File: src/rtl/ex_pkg.sv
// Shared EX-stage constants: ALU function codes, ALUOp encodings, ctrl-bit indices.
package ex_pkg;

    localparam int unsigned XLEN_DEFAULT = 64;
    localparam int unsigned RA_W_DEFAULT = 5;

    // ALU function codes consumed by the EX-stage ALU
    localparam logic [2:0] ALU_ADD = 3'b000;
    localparam logic [2:0] ALU_SUB = 3'b001;
    localparam logic [2:0] ALU_AND = 3'b010;
    localparam logic [2:0] ALU_OR  = 3'b011;
    localparam logic [2:0] ALU_XOR = 3'b100;
    localparam logic [2:0] ALU_SLL = 3'b101;
    localparam logic [2:0] ALU_SRA = 3'b110;
    localparam logic [2:0] ALU_SRL = 3'b111;

    // ALUOp encodings produced by the main decoder
    localparam logic [1:0] ALUOP_ADD   = 2'b00;
    localparam logic [1:0] ALUOP_SUB   = 2'b01;
    localparam logic [1:0] ALUOP_RTYPE = 2'b10;
    localparam logic [1:0] ALUOP_IARITH = 2'b11;

    // Bit positions inside the 4-bit ctrl bundle {reg_write, mem_read, mem_write, mem_to_reg}
    localparam int unsigned CTRL_REG_WRITE  = 3;
    localparam int unsigned CTRL_MEM_READ   = 2;
    localparam int unsigned CTRL_MEM_WRITE  = 1;
    localparam int unsigned CTRL_MEM_TO_REG = 0;

endpackage

File: src/rtl/alu_ctrl_dec.sv
// Combinational ALU control decoder: alu_op/funct3/funct7[5] -> 3-bit ALU code.
module alu_ctrl_dec
    import ex_pkg::*;
(
    input  logic [1:0] alu_op,
    input  logic [2:0] funct3,
    input  logic       funct7b5,
    output logic [2:0] alu_ctrl
);

    // Decode the ALU function; I-arith shares R-type except addi never subtracts
    always_comb begin
        alu_ctrl = ALU_ADD;
        case (alu_op)
            ALUOP_ADD: alu_ctrl = ALU_ADD;
            ALUOP_SUB: alu_ctrl = ALU_SUB;
            default: begin
                case (funct3)
                    3'b000: alu_ctrl = (funct7b5 && (alu_op == ALUOP_RTYPE)) ? ALU_SUB : ALU_ADD;
                    3'b111: alu_ctrl = ALU_AND;
                    3'b110: alu_ctrl = ALU_OR;
                    3'b100: alu_ctrl = ALU_XOR;
                    3'b001: alu_ctrl = ALU_SLL;
                    3'b101: alu_ctrl = funct7b5 ? ALU_SRA : ALU_SRL;
                    default: alu_ctrl = ALU_ADD;
                endcase
            end
        endcase
    end

endmodule

File: src/rtl/id_ex_stage.sv
// ID/EX pipeline register with forwarding, ALU control decode and load-use bubble insertion.
module id_ex_stage
    import ex_pkg::*;
#(
    parameter int unsigned XLEN = XLEN_DEFAULT,
    parameter int unsigned RA_W = RA_W_DEFAULT
) (
    input  logic            clk_i,
    input  logic            rst_i,
    input  logic            stall_i,
    input  logic            flush_i,
    input  logic [XLEN-1:0] id_rs1_data_i,
    input  logic [XLEN-1:0] id_rs2_data_i,
    input  logic [XLEN-1:0] id_imm_i,
    input  logic [RA_W-1:0] id_rs1_i,
    input  logic [RA_W-1:0] id_rs2_i,
    input  logic [RA_W-1:0] id_rd_i,
    input  logic [2:0]      id_funct3_i,
    input  logic            id_funct7b5_i,
    input  logic [1:0]      id_alu_op_i,
    input  logic            id_alu_src_i,
    input  logic [3:0]      id_ctrl_i,
    input  logic [RA_W-1:0] exm_rd_i,
    input  logic            exm_reg_write_i,
    input  logic [XLEN-1:0] exm_result_i,
    input  logic [RA_W-1:0] mwb_rd_i,
    input  logic            mwb_reg_write_i,
    input  logic [XLEN-1:0] mwb_result_i,
    output logic [XLEN-1:0] data1_o,
    output logic [XLEN-1:0] data2_o,
    output logic [2:0]      ALUCtrl_o,
    output logic [XLEN-1:0] store_data_o,
    output logic [RA_W-1:0] rd_o,
    output logic [3:0]      ctrl_o,
    output logic            valid_o,
    output logic            hazard_o
);

    logic            valid_q;
    logic [3:0]      ctrl_q;
    logic [RA_W-1:0] rd_q;
    logic [RA_W-1:0] rs1_q;
    logic [RA_W-1:0] rs2_q;
    logic [2:0]      funct3_q;
    logic            funct7b5_q;
    logic [1:0]      alu_op_q;
    logic            alu_src_q;
    logic [XLEN-1:0] rs1_data_q;
    logic [XLEN-1:0] rs2_data_q;
    logic [XLEN-1:0] imm_q;

    logic            hazard;
    logic [XLEN-1:0] fwd_rs1;
    logic [XLEN-1:0] fwd_rs2;

    // Load in EX whose destination is read by the instruction now in ID
    always_comb begin
        hazard = valid_q && ctrl_q[CTRL_MEM_READ] && (rd_q != '0)
                 && ((rd_q == id_rs1_i) || (rd_q == id_rs2_i));
    end

    // Stage register: flush > stall > load-use bubble > capture
    always_ff @(posedge clk_i or negedge rst_i) begin
        if (!rst_i) begin
            valid_q    <= 1'b0;
            ctrl_q     <= '0;
            rd_q       <= '0;
            rs1_q      <= '0;
            rs2_q      <= '0;
            funct3_q   <= '0;
            funct7b5_q <= 1'b0;
            alu_op_q   <= '0;
            alu_src_q  <= 1'b0;
            rs1_data_q <= '0;
            rs2_data_q <= '0;
            imm_q      <= '0;
        end else if (flush_i || (!stall_i && hazard)) begin
            valid_q    <= 1'b0;
            ctrl_q     <= '0;
            rd_q       <= '0;
            rs1_q      <= '0;
            rs2_q      <= '0;
            funct3_q   <= '0;
            funct7b5_q <= 1'b0;
            alu_op_q   <= '0;
            alu_src_q  <= 1'b0;
            rs1_data_q <= '0;
            rs2_data_q <= '0;
            imm_q      <= '0;
        end else if (!stall_i) begin
            valid_q    <= 1'b1;
            ctrl_q     <= id_ctrl_i;
            rd_q       <= id_rd_i;
            rs1_q      <= id_rs1_i;
            rs2_q      <= id_rs2_i;
            funct3_q   <= id_funct3_i;
            funct7b5_q <= id_funct7b5_i;
            alu_op_q   <= id_alu_op_i;
            alu_src_q  <= id_alu_src_i;
            rs1_data_q <= id_rs1_data_i;
            rs2_data_q <= id_rs2_data_i;
            imm_q      <= id_imm_i;
        end
    end

    // Operand forwarding: EX/MEM over MEM/WB, x0 never forwarded
    always_comb begin
        fwd_rs1 = rs1_data_q;
        if (exm_reg_write_i && (exm_rd_i != '0) && (exm_rd_i == rs1_q)) begin
            fwd_rs1 = exm_result_i;
        end else if (mwb_reg_write_i && (mwb_rd_i != '0) && (mwb_rd_i == rs1_q)) begin
            fwd_rs1 = mwb_result_i;
        end
        fwd_rs2 = rs2_data_q;
        if (exm_reg_write_i && (exm_rd_i != '0) && (exm_rd_i == rs2_q)) begin
            fwd_rs2 = exm_result_i;
        end else if (mwb_reg_write_i && (mwb_rd_i != '0) && (mwb_rd_i == rs2_q)) begin
            fwd_rs2 = mwb_result_i;
        end
    end

    alu_ctrl_dec u_alu_ctrl_dec (
        .alu_op   (alu_op_q),
        .funct3   (funct3_q),
        .funct7b5 (funct7b5_q),
        .alu_ctrl (ALUCtrl_o)
    );

    // Drive ALU operands and downstream pass-through
    always_comb begin
        data1_o      = fwd_rs1;
        data2_o      = alu_src_q ? imm_q : fwd_rs2;
        store_data_o = fwd_rs2;
        rd_o         = rd_q;
        ctrl_o       = ctrl_q;
        valid_o      = valid_q;
        hazard_o     = hazard;
    end

endmodule

File: config.mk
export PLATFORM = ihp-sg13g2
export DESIGN_NAME = id_ex_stage
export DESIGN_NICKNAME = d
export VERILOG_FILES = /design/src/rtl/ex_pkg.sv /design/src/rtl/alu_ctrl_dec.sv /design/src/rtl/id_ex_stage.sv
export SDC_FILE = /design/constraint.sdc
export NUM_CORES = 1
export LEC_CHECK = 0
export BUFFER_PORTS_ARGS = -buffer_cell sg13g2_buf_2
export CAP_MARGIN = 20
export CELL_PAD_IN_SITES_DETAIL_PLACEMENT = 0
export CELL_PAD_IN_SITES_GLOBAL_PLACEMENT = 1
export CORE_MARGIN = 20
export CORE_UTILIZATION = 40
export CTS_CLUSTER_SIZE = 4
export DETAILED_ROUTE_END_ITERATION = 16
export PLACE_DENSITY_LB_ADDON = 0.2
export SLEW_MARGIN = 0
export SYNTH_ARGS = -nofsm -noshare
export SYNTH_HDL_FRONTEND = slang
export SYNTH_HIERARCHICAL = 1
export SYNTH_SLANG_ARGS = --single-unit
File: constraint.sdc
create_clock -name clk_i -period 1.4 [get_ports clk_i]
set_input_delay 0.14 -clock clk_i [delete_from_list [all_inputs] [get_ports clk_i]]
set_output_delay 0.14 -clock clk_i [all_outputs]
set_load 0.1 [all_outputs]
Yosys cells after proc, flatten, opt, wreduce, memory -nomap -nowiden --
Index checks and enable logic that the tools add are counted.
Storage, ports and cells: flip-flop bits (word level) 219, bits in latches 0, RAM bits 0, bits in read-only memories 0, bits of input ports 362, output and inout port bits 206, word-level logic and storage cells 78, memories kept 0
Operators by class: $add $sub $neg 0, $mul 0, divide/modulo/power cells 0, $lt $le $gt $ge 0, equality and inequality tests 14, shift operators 0, multiplexer cells 33, bitwise operators 0, reduce and logical (&&, ||, !) cells 19
Operators with widths (number):
- $mux 64 | 11
- $eq 5x5->1 | 6
- $mux 5 | 6
- $pmux 3 s6 | 1
- $reduce_bool 5->1 | 3
- $eq 3x3->1 const B | 4
- $logic_and 1x1->1 | 11
- $mux 1 | 8
- $mux 4 | 2
- $mux 3 | 2
- $pmux 3 s2 | 1
- $mux 2 | 2
- $eq 3x1->1 const B | 1
- $logic_not 3->1 | 1
- $eq 2x1->1 const B | 1
- $eq 2x2->1 const B | 1
- $logic_not 2->1 | 1
- $logic_or 1x1->1 | 2
- $ne 2x1->1 const B | 1
- $logic_not 1->1 | 1

Depth between registers and ports, before layout --
Gate-level depths: netlist of the first run.
word-level depth 6, gate-level depth with buffers 10, depth with buffers taken out 5

Modules after synthesis --
The synthesis of the first run kept the hierarchy.
Modules (own cells, without submodules):
- id_ex_stage | instances 1, cells an instance 1749, area each 26189.0 um^2, sequential area each 10728.5 um^2
- alu_ctrl_dec | instances 1, cells an instance 14, area each 119.8 um^2, sequential area each 0.0 um^2

Worst setup path after synthesis of the first run --
No wires, ideal clock.
kind reg2out, from reg rs2_q[2], to out data2_o[10], arrival 1.915 ns, required time 1.260 ns, path slack -0.655 ns, cell stages (with the launch flop) 9, buffers on the path 3, cells stage by stage dfrbpq_1 xnor2_1 nand3_1 or4_1 buf_8 nor2b_2 buf_16 buf_16 a221oi_1
Between the ends: longest elaborated chain between the ends 5, elaborated cells on any way between the ends 7, those cells by class eq/ne (2); mux (3); reduce/logical (2)
RTL lines:
- from (decl) | line id_ex_stage.sv:43 | logic [RA_W-1:0] rs2_q;
- from (signal assigned) | line id_ex_stage.sv:95 | rs2_q <= id_rs2_i;
- $eq 5x5->1 | line id_ex_stage.sv:117 | end else if (mwb_reg_write_i && (mwb_rd_i != '0) && (mwb_rd_i == rs2_q)) begin
- $logic_and 1x1->1 | line id_ex_stage.sv:117
- $mux 64 | line id_ex_stage.sv:117
- $mux 64 (*) | line id_ex_stage.sv:115 | if (exm_reg_write_i && (exm_rd_i != '0) && (exm_rd_i == rs2_q)) begin
- $mux 64 (*) | line id_ex_stage.sv:132 | data2_o = alu_src_q ? imm_q : fwd_rs2;
- to (decl) | line id_ex_stage.sv:30 | output logic [XLEN-1:0] data2_o,
Every way passes the cells marked *; elsewhere a longest branch is shown, timed or not.

Final worst setup path of the first run --
from reg rs2_q[0], to out data2_o[33]
The elaborated chain is that of the path after synthesis.

==> impl_metrics.yaml, run 1 <==
finish:
  regArea_um2: 10750
  synthToLayoutAreaGrowth_pct: 96.62
  utilization: 0.7984
  layout.nets: 3343
  drive_gt1_frac: 0.4214
  multiInputGateArea_um2: 13580
  antennaDiodeCount: 0
  finalInstanceArea_um2: 51730
  num-fill-cells: 2173
floorplan:
  taps: 0
  ios: 568
  die-area_um2: 87890
  core_area_um2: 64790
  start_util: 0.4060
  die_x_um: 296.5
  die_h_um: 296.5
  floorplan.rows: 67
drt:
  finalWirelength_um: 106800
  first_pass_iters: 5
  vias_per_cell: 6.137
  antenna_left: 0
  first_iter_violations: 1364
  wl_per_cell_um: 35.79
  drc: 0
  vias: 18320
logic_synthesis:
  ys_seq_area_frac: 0.4078
  synth_nets: 2125
  netlist_area_um2: 26310
  netlist.area_leader.share: 0.4078
  synth.distinct_cells: 30
  yosysWarnings: 4
  synth_flop_cell: "dfrbpq_1"
  synthCells: 1763
  synthTopCellsByArea: "dfrbpq_1, nand2_1, mux2_1"
  yosysMostFrequentCell: "nand2_1"
  yosys.area.top_type: "dfrbpq_1"
  synth_commonest_cells: "nand2_1, dfrbpq_1, o21ai_1"
  ys_seq_elements: 219
  avgSynthCellArea_um2: 14.92
timing:
  skew_ps: 16.65
  setup_viol: 193
  finalCriticalPeriod_ps: 2006
  clock.fmax_mhz: 498.6
  setup_ws_ps: -605.7
  tightest_slew_ps: 359.3
  relSlewSlack: 0.8567
  slew_viol_final: 0
  rsz0062_at_grt: "true"
  drv_fanout: 0
  min_period_over_period: 1.433
  final_hold_viol_count: 0
  fin_tns_setup_ps: -85480
clock_tree:
  clock-sinks: 219
  clk_latency_ps: 340
  cts-root-buf: "buf_8"
  clk_path_buf_depth: 3
  cts.reportedPaths.clkPinSlew_ps: 20
  cts_buffers: 64
  cts_tree: "done"
  h-tree-depth: 3
hold_path:
  min_path_type: "in2reg"
  hold_depth: 3
  hold-path-endpoint: "rs1_data_q[5]"
  worstHoldStart: "id_rs1_data_i[5]"
global_routing:
  grt_max_degree: 9
  gr-usage-metal3: 0.2328
  grt_use_total: 0.1470
  grt_pass1_wl_um: 147200
  grt_pass1_vias: 18220
  grt_use_metal2: 0.3609
  busiest_layer: "Metal2"
  use_metal4: 0.008061
  antenna_found_initial: 0
  grt_overflow: 0
pwr:
  leakagePower_nw: 1623
  power_density_nw_per_um2: 478.2
  max-vdd-ir-drop_mv: 15.21
worst_setup_path:
  required_ps: 1260
  reg2reg_depth: 12
  timing.rr.start: "rd_o[1]"
  arrival_ps: 1870
  rrSetupSlack_ps: 0
  crit_fanout: 8
  start_kind: "flop"
  crit_type: "reg2out"
  endpoint_kind: "primary output"
  r2r-end: "imm_q[54]"
place:
  portBuffers: 567
  finalWeightedCongestion: 0.6500
  dp_worst_setup_slack_ps: -561.3
  hpwl_um: 76980
  place_area_um2: 40980
run_status:
  status: "finished, violations left"
  violations: "negative setup slack"
flow_run:
  cap_violations: 0
-- registers in the layout (all words and copies together), names as in the netlist --
signal      cells
imm_q          64
rs1_data_q     64
rs2_data_q     64
rd_o            5
rs1_q           5
rs2_q           5
ctrl_o          4
funct3_q        3
alu_op_q        2
alu_src_q       1
funct7b5_q      1
valid_o         1
-- layout make-up --
class	count	share of cell area
timing repair buffer	1317	0.4617
multi-input combinational	1246	0.2625
sequential	219	0.2079
clock buffer	69	0.05377
inverter	133	0.01400
clock inverter	1	0.0001052
-- layout by cell type, fill, tap and decap left out, types with 65 or more instances in the layout --
cell type	count
buf_8	89
a21oi_2	172
buf_2	504
a221oi_1	65
inv_1	134
buf_16	323
buf_1	253
mux2_1	65
dlygate4sd3_1	197
dfrbpq_1	206
o21ai_1	219
nand2_1	422
-- worst max path at each step --
stage,start,slack (ps),to,cells past startpoint
after CTS,rs2_q[0],-630,data2_o[11],10
after detailed placement,exm_rd_i[2],-560,store_data_o[9],13
after global routing,rs2_q[0],-750,data2_o[22],10
final,rs2_q[0],-610,data2_o[33],9
after floorplan,rs2_q[0],-600,data2_o[12],8
after global placement,exm_rd_i[2],-350,data2_o[44],10
-- repair_timing --
item / CTS / global route
hold buffers: 196 / 1
endpoints found under the setup margin: 193 / 288
endpoints found under the hold margin: 196 / 1
setup buffers: 51 / 54
pin swaps: 145 / 110
resized for setup: 378 / 185
-- routing by layer --
layer | vias to the layer above | routed length, um
Metal3 | 864 | 46270
Metal2 | 8863 | 54200
Metal4 | 8 | 6307
Metal1 | 8585 | -
Metal5 | - | 55
-- logic make-up after synthesis --
| logic type | after synthesis | share of synthesized area |
|---|---|---|
| muxes | 128 | 0.08828 |
| and+or+nand+nor | 599 | 0.1757 |
| xor gates and xnor gates | 29 | 0.01600 |
| DFF | 219 | 0.4078 |
| AOI/OAI and AO/OA | 490 | 0.1846 |
| buffers and inverters | 298 | 0.1277 |
-- power breakdown --
part | switching [mW] | internal [mW] | total, mW
clock network | 2.49 | 6.25 | 8.74
registers | 0.147 | 8.89 | 9.04
logic | 3.53 | 3.42 | 6.96
-- per-stage QoR --
step	instances	power, mW	hold WS (ps)
floorplan	1763	11.80	237.0
finish	2985	24.73	30.84
global route	2985	25.23	5.861
detailed placement	2640	15.05	274.9
global placement	2635	14.98	271.8
CTS	2950	24.44	0.8308
-- worst max-delay path, cell delays in order, from the launching register on --
cell and delay, ps:
dfrbpq_2 200, or2_1 110, a221oi_1 170, and2_2 190
buf_8 110, buf_16 90, buf_16 80, a21oi_2 70
a221oi_1 320, buf_16 180
Note: power is estimated with default switching activity, not from simulation.
==> run 2: changes to the inputs <==
--- a/config.mk
+++ b/config.mk
@@ -14,6 +14,8 @@
 export CTS_CLUSTER_SIZE = 4
 export DETAILED_ROUTE_END_ITERATION = 16
 export PLACE_DENSITY_LB_ADDON = 0.2
+export SETUP_SLACK_MARGIN = 0.15
+export SKIP_LAST_GASP = 1
 export SLEW_MARGIN = 0
 export SYNTH_ARGS = -nofsm -noshare
 export SYNTH_HDL_FRONTEND = slang
==> run 2 against run 1 <==
  * The run still ends with negative setup slack unresolved
  * Count of clock-buffer cells in the layout increased by 7
  * Die area did not move
  * Total power shrank 0.41%
  * Clock skew shrank 5.7 ps
  * Design area rose by 0.56%
  * Sequential share of layout area is 0.12 points lower
  * Maximum frequency increased by 0.13%
  * Combinational power down 2%
  * First-iteration DRC count fell by 17%
  * Sequential cell count is the same
  * Register-to-register slack got worse by 40 ps
  * Via count is 2.4% lower
  * Largest power group unchanged
==> impl_metrics.yaml, run 2 (synthesized netlist as in run 1, its figures left out) <==
floorplan:
  die_x_um: 296.5
  floorplan.rows: 67
  start_util: 0.4060
  core_area_um2: 64790
  taps: 0
  ios: 568
  die-area_um2: 87890
  die_h_um: 296.5
place:
  dp_cells: 2627
  hpwl_um: 77020
  finalWeightedCongestion: 0.6451
  place_area_um2: 41380
  portBuffers: 567
timing:
  clock.fmax_mhz: 499.2
  setup_ws_ps: -603.1
  final_hold_viol_count: 0
  relSlewSlack: 0.8582
  slew_viol_final: 0
  drv_fanout: 0
  skew_ps: 10.97
  tightest_slew_ps: 355.6
  rsz0062_at_grt: "true"
  setup_viol: 206
  min_period_over_period: 1.431
  finalCriticalPeriod_ps: 2003
global_routing:
  grt_use_total: 0.1453
  grt_pass1_wl_um: 145500
  grt_max_degree: 9
  antenna_found_initial: 0
  grt_pass1_vias: 17970
  grt_overflow: 0
clock_tree:
  cts.reportedPaths.clkPinSlew_ps: 20
  h-tree-depth: 3
  clk_path_buf_depth: 3
  clock-sinks: 219
  clk_latency_ps: 330
  cts_tree: "done"
  cts_buffers: 64
  cts-root-buf: "buf_8"
hold_path:
  min_path_type: "in2reg"
  worstHoldStart: "id_rs2_data_i[62]"
finish:
  final_common_cell: "buf_2"
  fin_cells: 3012
  finalInstanceArea_um2: 52020
  layout.nets: 3363
  synthToLayoutAreaGrowth_pct: 97.72
  drive_gt1_frac: 0.4014
  antennaDiodeCount: 0
  top_regs: "imm_q x64, rs1_data_q x64, rs2_data_q x64"
  final_cell_mix: "buf_2, nand2_1, buf_16, buf_1, o21ai_1"
drt:
  wl_per_cell_um: 34.06
  drc: 0
  vias: 17890
  finalWirelength_um: 102600
  antenna_left: 0
  first_iter_violations: 1132
  first_pass_iters: 5
  vias_per_cell: 5.939
pwr:
  leakagePower_nw: 1613
  power_density_nw_per_um2: 473.6
  max-vdd-ir-drop_mv: 10.38
  finalPower_mw: 24.63
run_status:
  status: "finished, violations left"
  violations: "negative setup slack"
worst_setup_path:
  endpoint_kind: "primary output"
  timing.rr.start: "rd_o[3]"
  cp_slowest_stage_delay_ps: 200
  cp_cell_sequence: "xnor2_1 -> nand3_1 -> or4_1 -> buf_8 -> buf_4 -> buf_4 -> buf_4 -> buf_2 -> nor3_1 -> a221oi_1 -> buf_2 -> buf_16"
  crit_fanout: 6
  crit_type: "reg2out"
  crit_top_cell: "buf_4"
  start_kind: "flop"
  crit_start: "rs2_q[4]"
  slowest_stage: "dfrbpq_2"
  required_ps: 1260
  arrival_ps: 1860
flow_run:
  cap_violations: 0
==> run 2: changes by cell type in the layout (fill, tap and decap cells not counted), sizes merged <==
| cell | previous run | this run |
|---|---|---|
| buf | 1189 | 1208 |
| dlygate4sd3 | 197 | 205 |
==> run 2: stage by stage <==
stage	hold WS (ps)	util	setup WS [ps]	TNS [ps]
2_1_floorplan	237.0	-	-603.0	-42950
3_3_place_gp	271.1	0.6384	-305.4	-42760
3_5_place_dp	276.2	0.6387	-364.9	-50320
4_1_cts	0.5874	0.7832	-603.4	-89360
5_1_grt	13.28	0.8028	-778.7	-122030
6_report	27.61	0.8028	-603.1	-83830
==> run 2: final timing paths <==
check                                  to  slack, ps  cells past startpoint
setup / recovery              data2_o[51]       -600                     12
hold / removal             rs2_data_q[62]         30                      3
setup reg to reg                 imm_q[6]        -40                     12
hold reg to reg                 imm_q[22]        280                      2
max in group asynchronous         rd_o[0]        560                      5
min in group asynchronous  rs2_data_q[18]        240                      2
==> run 2: area by class of cell <==
type,instances,area (um^2)
Timing Repair Buffer,1337,24490
Inverter,133,723.9
Clock inverter,1,5.443
Fill cell,2187,12780
Sequential cell,219,10750
Clock buffer,76,2832
Multi-Input combinational cell,1246,13210
==> run 2: layer usage <==
metal,vias up,global-route usage,share of wire,routed length [um]
Metal1,8624,-,-,-
Metal2,8556,0.3601,0.52,52960
Metal4,7,0.009907,0.054,5529
Metal3,700,0.2257,0.43,44070
Metal5,-,0,0.00023,24
==> run 2: where the power goes <==
part	total [mW]	switching, mW	internal, mW
combinational	6.80	3.46	3.34
clock	8.80	2.49	6.31
sequential	9.03	0.142	8.89
==> run 2: critical path: cells and delay by family (launching register included) <==
| family | cells | cell delay, ps |
|---|---|---|
| buffers and inverters | 7 | 730 |
| AND/OR/NAND/NOR | 3 | 430 |
| flip-flops | 1 | 200 |
| XOR/XNOR | 1 | 100 |
| AO/OA/AOI/OAI | 1 | 80 |
==> run 2: what timing repair did <==
item | CTS | global route
endpoints found under the hold margin | 204 | 1
setup buffers | 53 | 50
pin swaps | 87 | 82
gates resized for setup | 271 | 106
hold buffers | 204 | 1
endpoints found under the setup margin | 344 | 406
==> run 3: changes to the inputs <==
--- a/config.mk
+++ b/config.mk
@@ -9,7 +9,7 @@
 export CAP_MARGIN = 20
 export CELL_PAD_IN_SITES_DETAIL_PLACEMENT = 0
 export CELL_PAD_IN_SITES_GLOBAL_PLACEMENT = 1
-export CORE_MARGIN = 20
+export CORE_MARGIN = 24
 export CORE_UTILIZATION = 40
 export CTS_CLUSTER_SIZE = 4
 export DETAILED_ROUTE_END_ITERATION = 16
==> run 3 against run 2 <==
  * The flow still finishes with violations (negative setup slack)
  * Critical path depth stayed put
  * Wire length rose by 4.7%
  * Non-clock buffer count fell by 2
  * Worst hold slack got worse by 1.6 ps
  * Sequential share of layout area shrank 0.21 points
  * Register-to-register slack worse by 20 ps
  * Setup slack worse by 120 ps
  * Maximum frequency shrank 5.5%
  * Total power rose by 0.43%
  * Largest cell class unchanged
  * Critical endpoint is now data2_o[20]
  * Sequential cell count is the same
  * Largest power group unchanged
==> impl_metrics.yaml, run 3 (synthesized netlist as in run 1, its figures left out) <==
floorplan:
  die-area_um2: 92700
  die_h_um: 304.5
  floorplan.rows: 67
  core_area_um2: 64920
  start_util: 0.4053
  die_x_um: 304.5
  taps: 0
  ios: 568
global_routing:
  antenna_found_initial: 0
  use_metal4: 0.01222
  grt_pass1_wl_um: 147400
  gr-usage-metal3: 0.2268
  grt_max_degree: 9
  grt_use_metal2: 0.3323
  grt_pass1_vias: 18420
  busiest_layer: "Metal2"
  grt_overflow: 0
  grt_use_total: 0.1400
worst_setup_path:
  crit_type: "reg2out"
  required_ps: 1260
  cp_cell_sequence: "or2_1 -> a221oi_1 -> buf_8 -> and2_2 -> buf_8 -> buf_8 -> buf_16 -> buf_1 -> a21oi_2 -> a221oi_1 -> buf_2 -> buf_16"
  slowest_stage: "a221oi_1"
  crit_top_cell: "buf_8"
  arrival_ps: 1980
  endpoint_kind: "primary output"
  cp_slowest_stage_delay_ps: 240
  crit_fanout: 7
  start_kind: "flop"
timing:
  relSlewSlack: 0.8655
  tightest_slew_ps: 337.3
  fin_tns_setup_ps: -106630
  setup_viol: 249
  drv_fanout: 0
  finalCriticalPeriod_ps: 2120
  slew_viol_final: 0
  skew_ps: 11.54
  rsz0062_at_grt: "true"
  final_hold_viol_count: 0
  setup_ws_ps: -720.1
  min_period_over_period: 1.514
  clock.fmax_mhz: 471.7
place:
  dp_worst_setup_slack_ps: -494.8
  finalWeightedCongestion: 0.6334
  portBuffers: 567
  hpwl_um: 79660
clock_tree:
  cts.reportedPaths.clkPinSlew_ps: 20
  cts_buffers: 64
  clk_latency_ps: 330
  clk_path_buf_depth: 3
  cts_tree: "done"
  clock-sinks: 219
  cts-root-buf: "buf_8"
  h-tree-depth: 3
pwr:
  power_frac_comb: 0.278
  netSwitchingPower_mw: 6.166
  power_density_nw_per_um2: 470.7
  p_seq_frac: 0.365
  switching_share: 0.2492
  internal_power_mw: 18.57
  max-vdd-ir-drop_mv: 16.41
  p_clk_frac: 0.356
  leakagePower_nw: 1619
finish:
  antennaDiodeCount: 0
  final_common_cell: "buf_2"
  synthToLayoutAreaGrowth_pct: 99.77
  utilization: 0.8096
  final_cell_mix: "buf_2, nand2_1, buf_16, buf_1, o21ai_1"
  top_regs: "imm_q x64, rs1_data_q x64, rs2_data_q x64"
  layout.nets: 3361
  drive_gt1_frac: 0.4148
drt:
  wl_per_cell_um: 35.68
  first_iter_violations: 1381
  vias_per_cell: 6.052
  first_pass_iters: 5
  antenna_left: 0
  finalWirelength_um: 107400
  drc: 0
  vias: 18210
run_status:
  violations: "negative setup slack"
  status: "finished, violations left"
flow_run:
  cap_violations: 0
hold_path:
  min_path_type: "in2reg"
==> run 3: cell types whose count changed in the layout (fill, tap and decap cells not counted), moves of 6 or more <==
| cell | change |
|---|---|
| a21oi_2 | +20 |
| buf_2 | +6 |
| buf_1 | -19 |
| buf_8 | +15 |
| a21oi_1 | -20 |
| buf_16 | +8 |
| buf_4 | -9 |
==> run 3: repair_timing <==
item / CTS / global route
setup endpoints to repair: 331 / 408
pin swaps: 108 / 130
setup buffers: 56 / 59
hold buffers: 200 / 1
endpoints found under the hold margin: 202 / 1
gates cloned: 0 / 0
resized for setup: 266 / 204
==> run 3: metrics by stage <==
step | cells | cell area (um^2) | total power [mW] | hold slack [ps]
after floorplan | 1763 | 27530 | 11.85 | 237.0
after global placement | 2612 | 41170 | 15.06 | 271.9
after detailed placement | 2617 | 41210 | 15.12 | 276.4
after CTS | 2949 | 50210 | 24.46 | 0.02806
after global routing | 3009 | 52560 | 25.26 | 0.6463
final | 3009 | 52560 | 24.74 | 26.05
==> run 3: final timing paths <==
| kind | start | end | slack (ps) | depth (start not counted) |
|---|---|---|---|---|
| min reg2reg | rs2_data_q[30] | rs2_data_q[30] | 280 | 2 |
| max | rs2_q[0] | data2_o[20] | -720 | 12 |
| max reg2reg | rd_o[0] | imm_q[0] | -60 | 13 |
| min in group asynchronous | rst_i | rs1_data_q[30] | 250 | 2 |
| max in group asynchronous | rst_i | imm_q[0] | 720 | 3 |
| min | id_rs1_data_i[26] | rs1_data_q[26] | 30 | 3 |
==> run 3: area by class of cell <==
class | count | area [um^2]
multi-input combinational | 1246 | 13310
clock inverter | 1 | 5.443
inverter | 133 | 723.9
clock buffer | 75 | 2825
timing repair buffer | 1335 | 24940
sequential | 219 | 10750
fill | 2095 | 12360
==> run 3: metal layers <==
metal   wire length [um]  up-vias  part of all wire
Metal1                 -     8625                 -
Metal2             54220     8840              0.50
Metal3             47090      740              0.44
Metal4              6005        6             0.056
Metal5                51        -           0.00048
==> run 3: critical path: cells and delay by family, from the launching register on <==
family                 cells  cell delay (ps)
AOI/OAI and AO/OA          3              510
and+or+nand+nor            2              230
DFF                        1              190
buffers and inverters      7              720
==> run 3: power by group through the flow <==
| stage | clock network, mW | logic, mW | registers (mW) |
|---|---|---|---|
| 3_5_place_dp | 0 | 6.03 | 9.09 |
| 6_report | 8.82 | 6.88 | 9.04 |
| 4_1_cts | 8.82 | 6.61 | 9.03 |
| 5_1_grt | 9.09 | 7.10 | 9.06 |
| 2_1_floorplan | 0 | 2.76 | 9.09 |
| 3_3_place_gp | 0 | 5.98 | 9.08 |
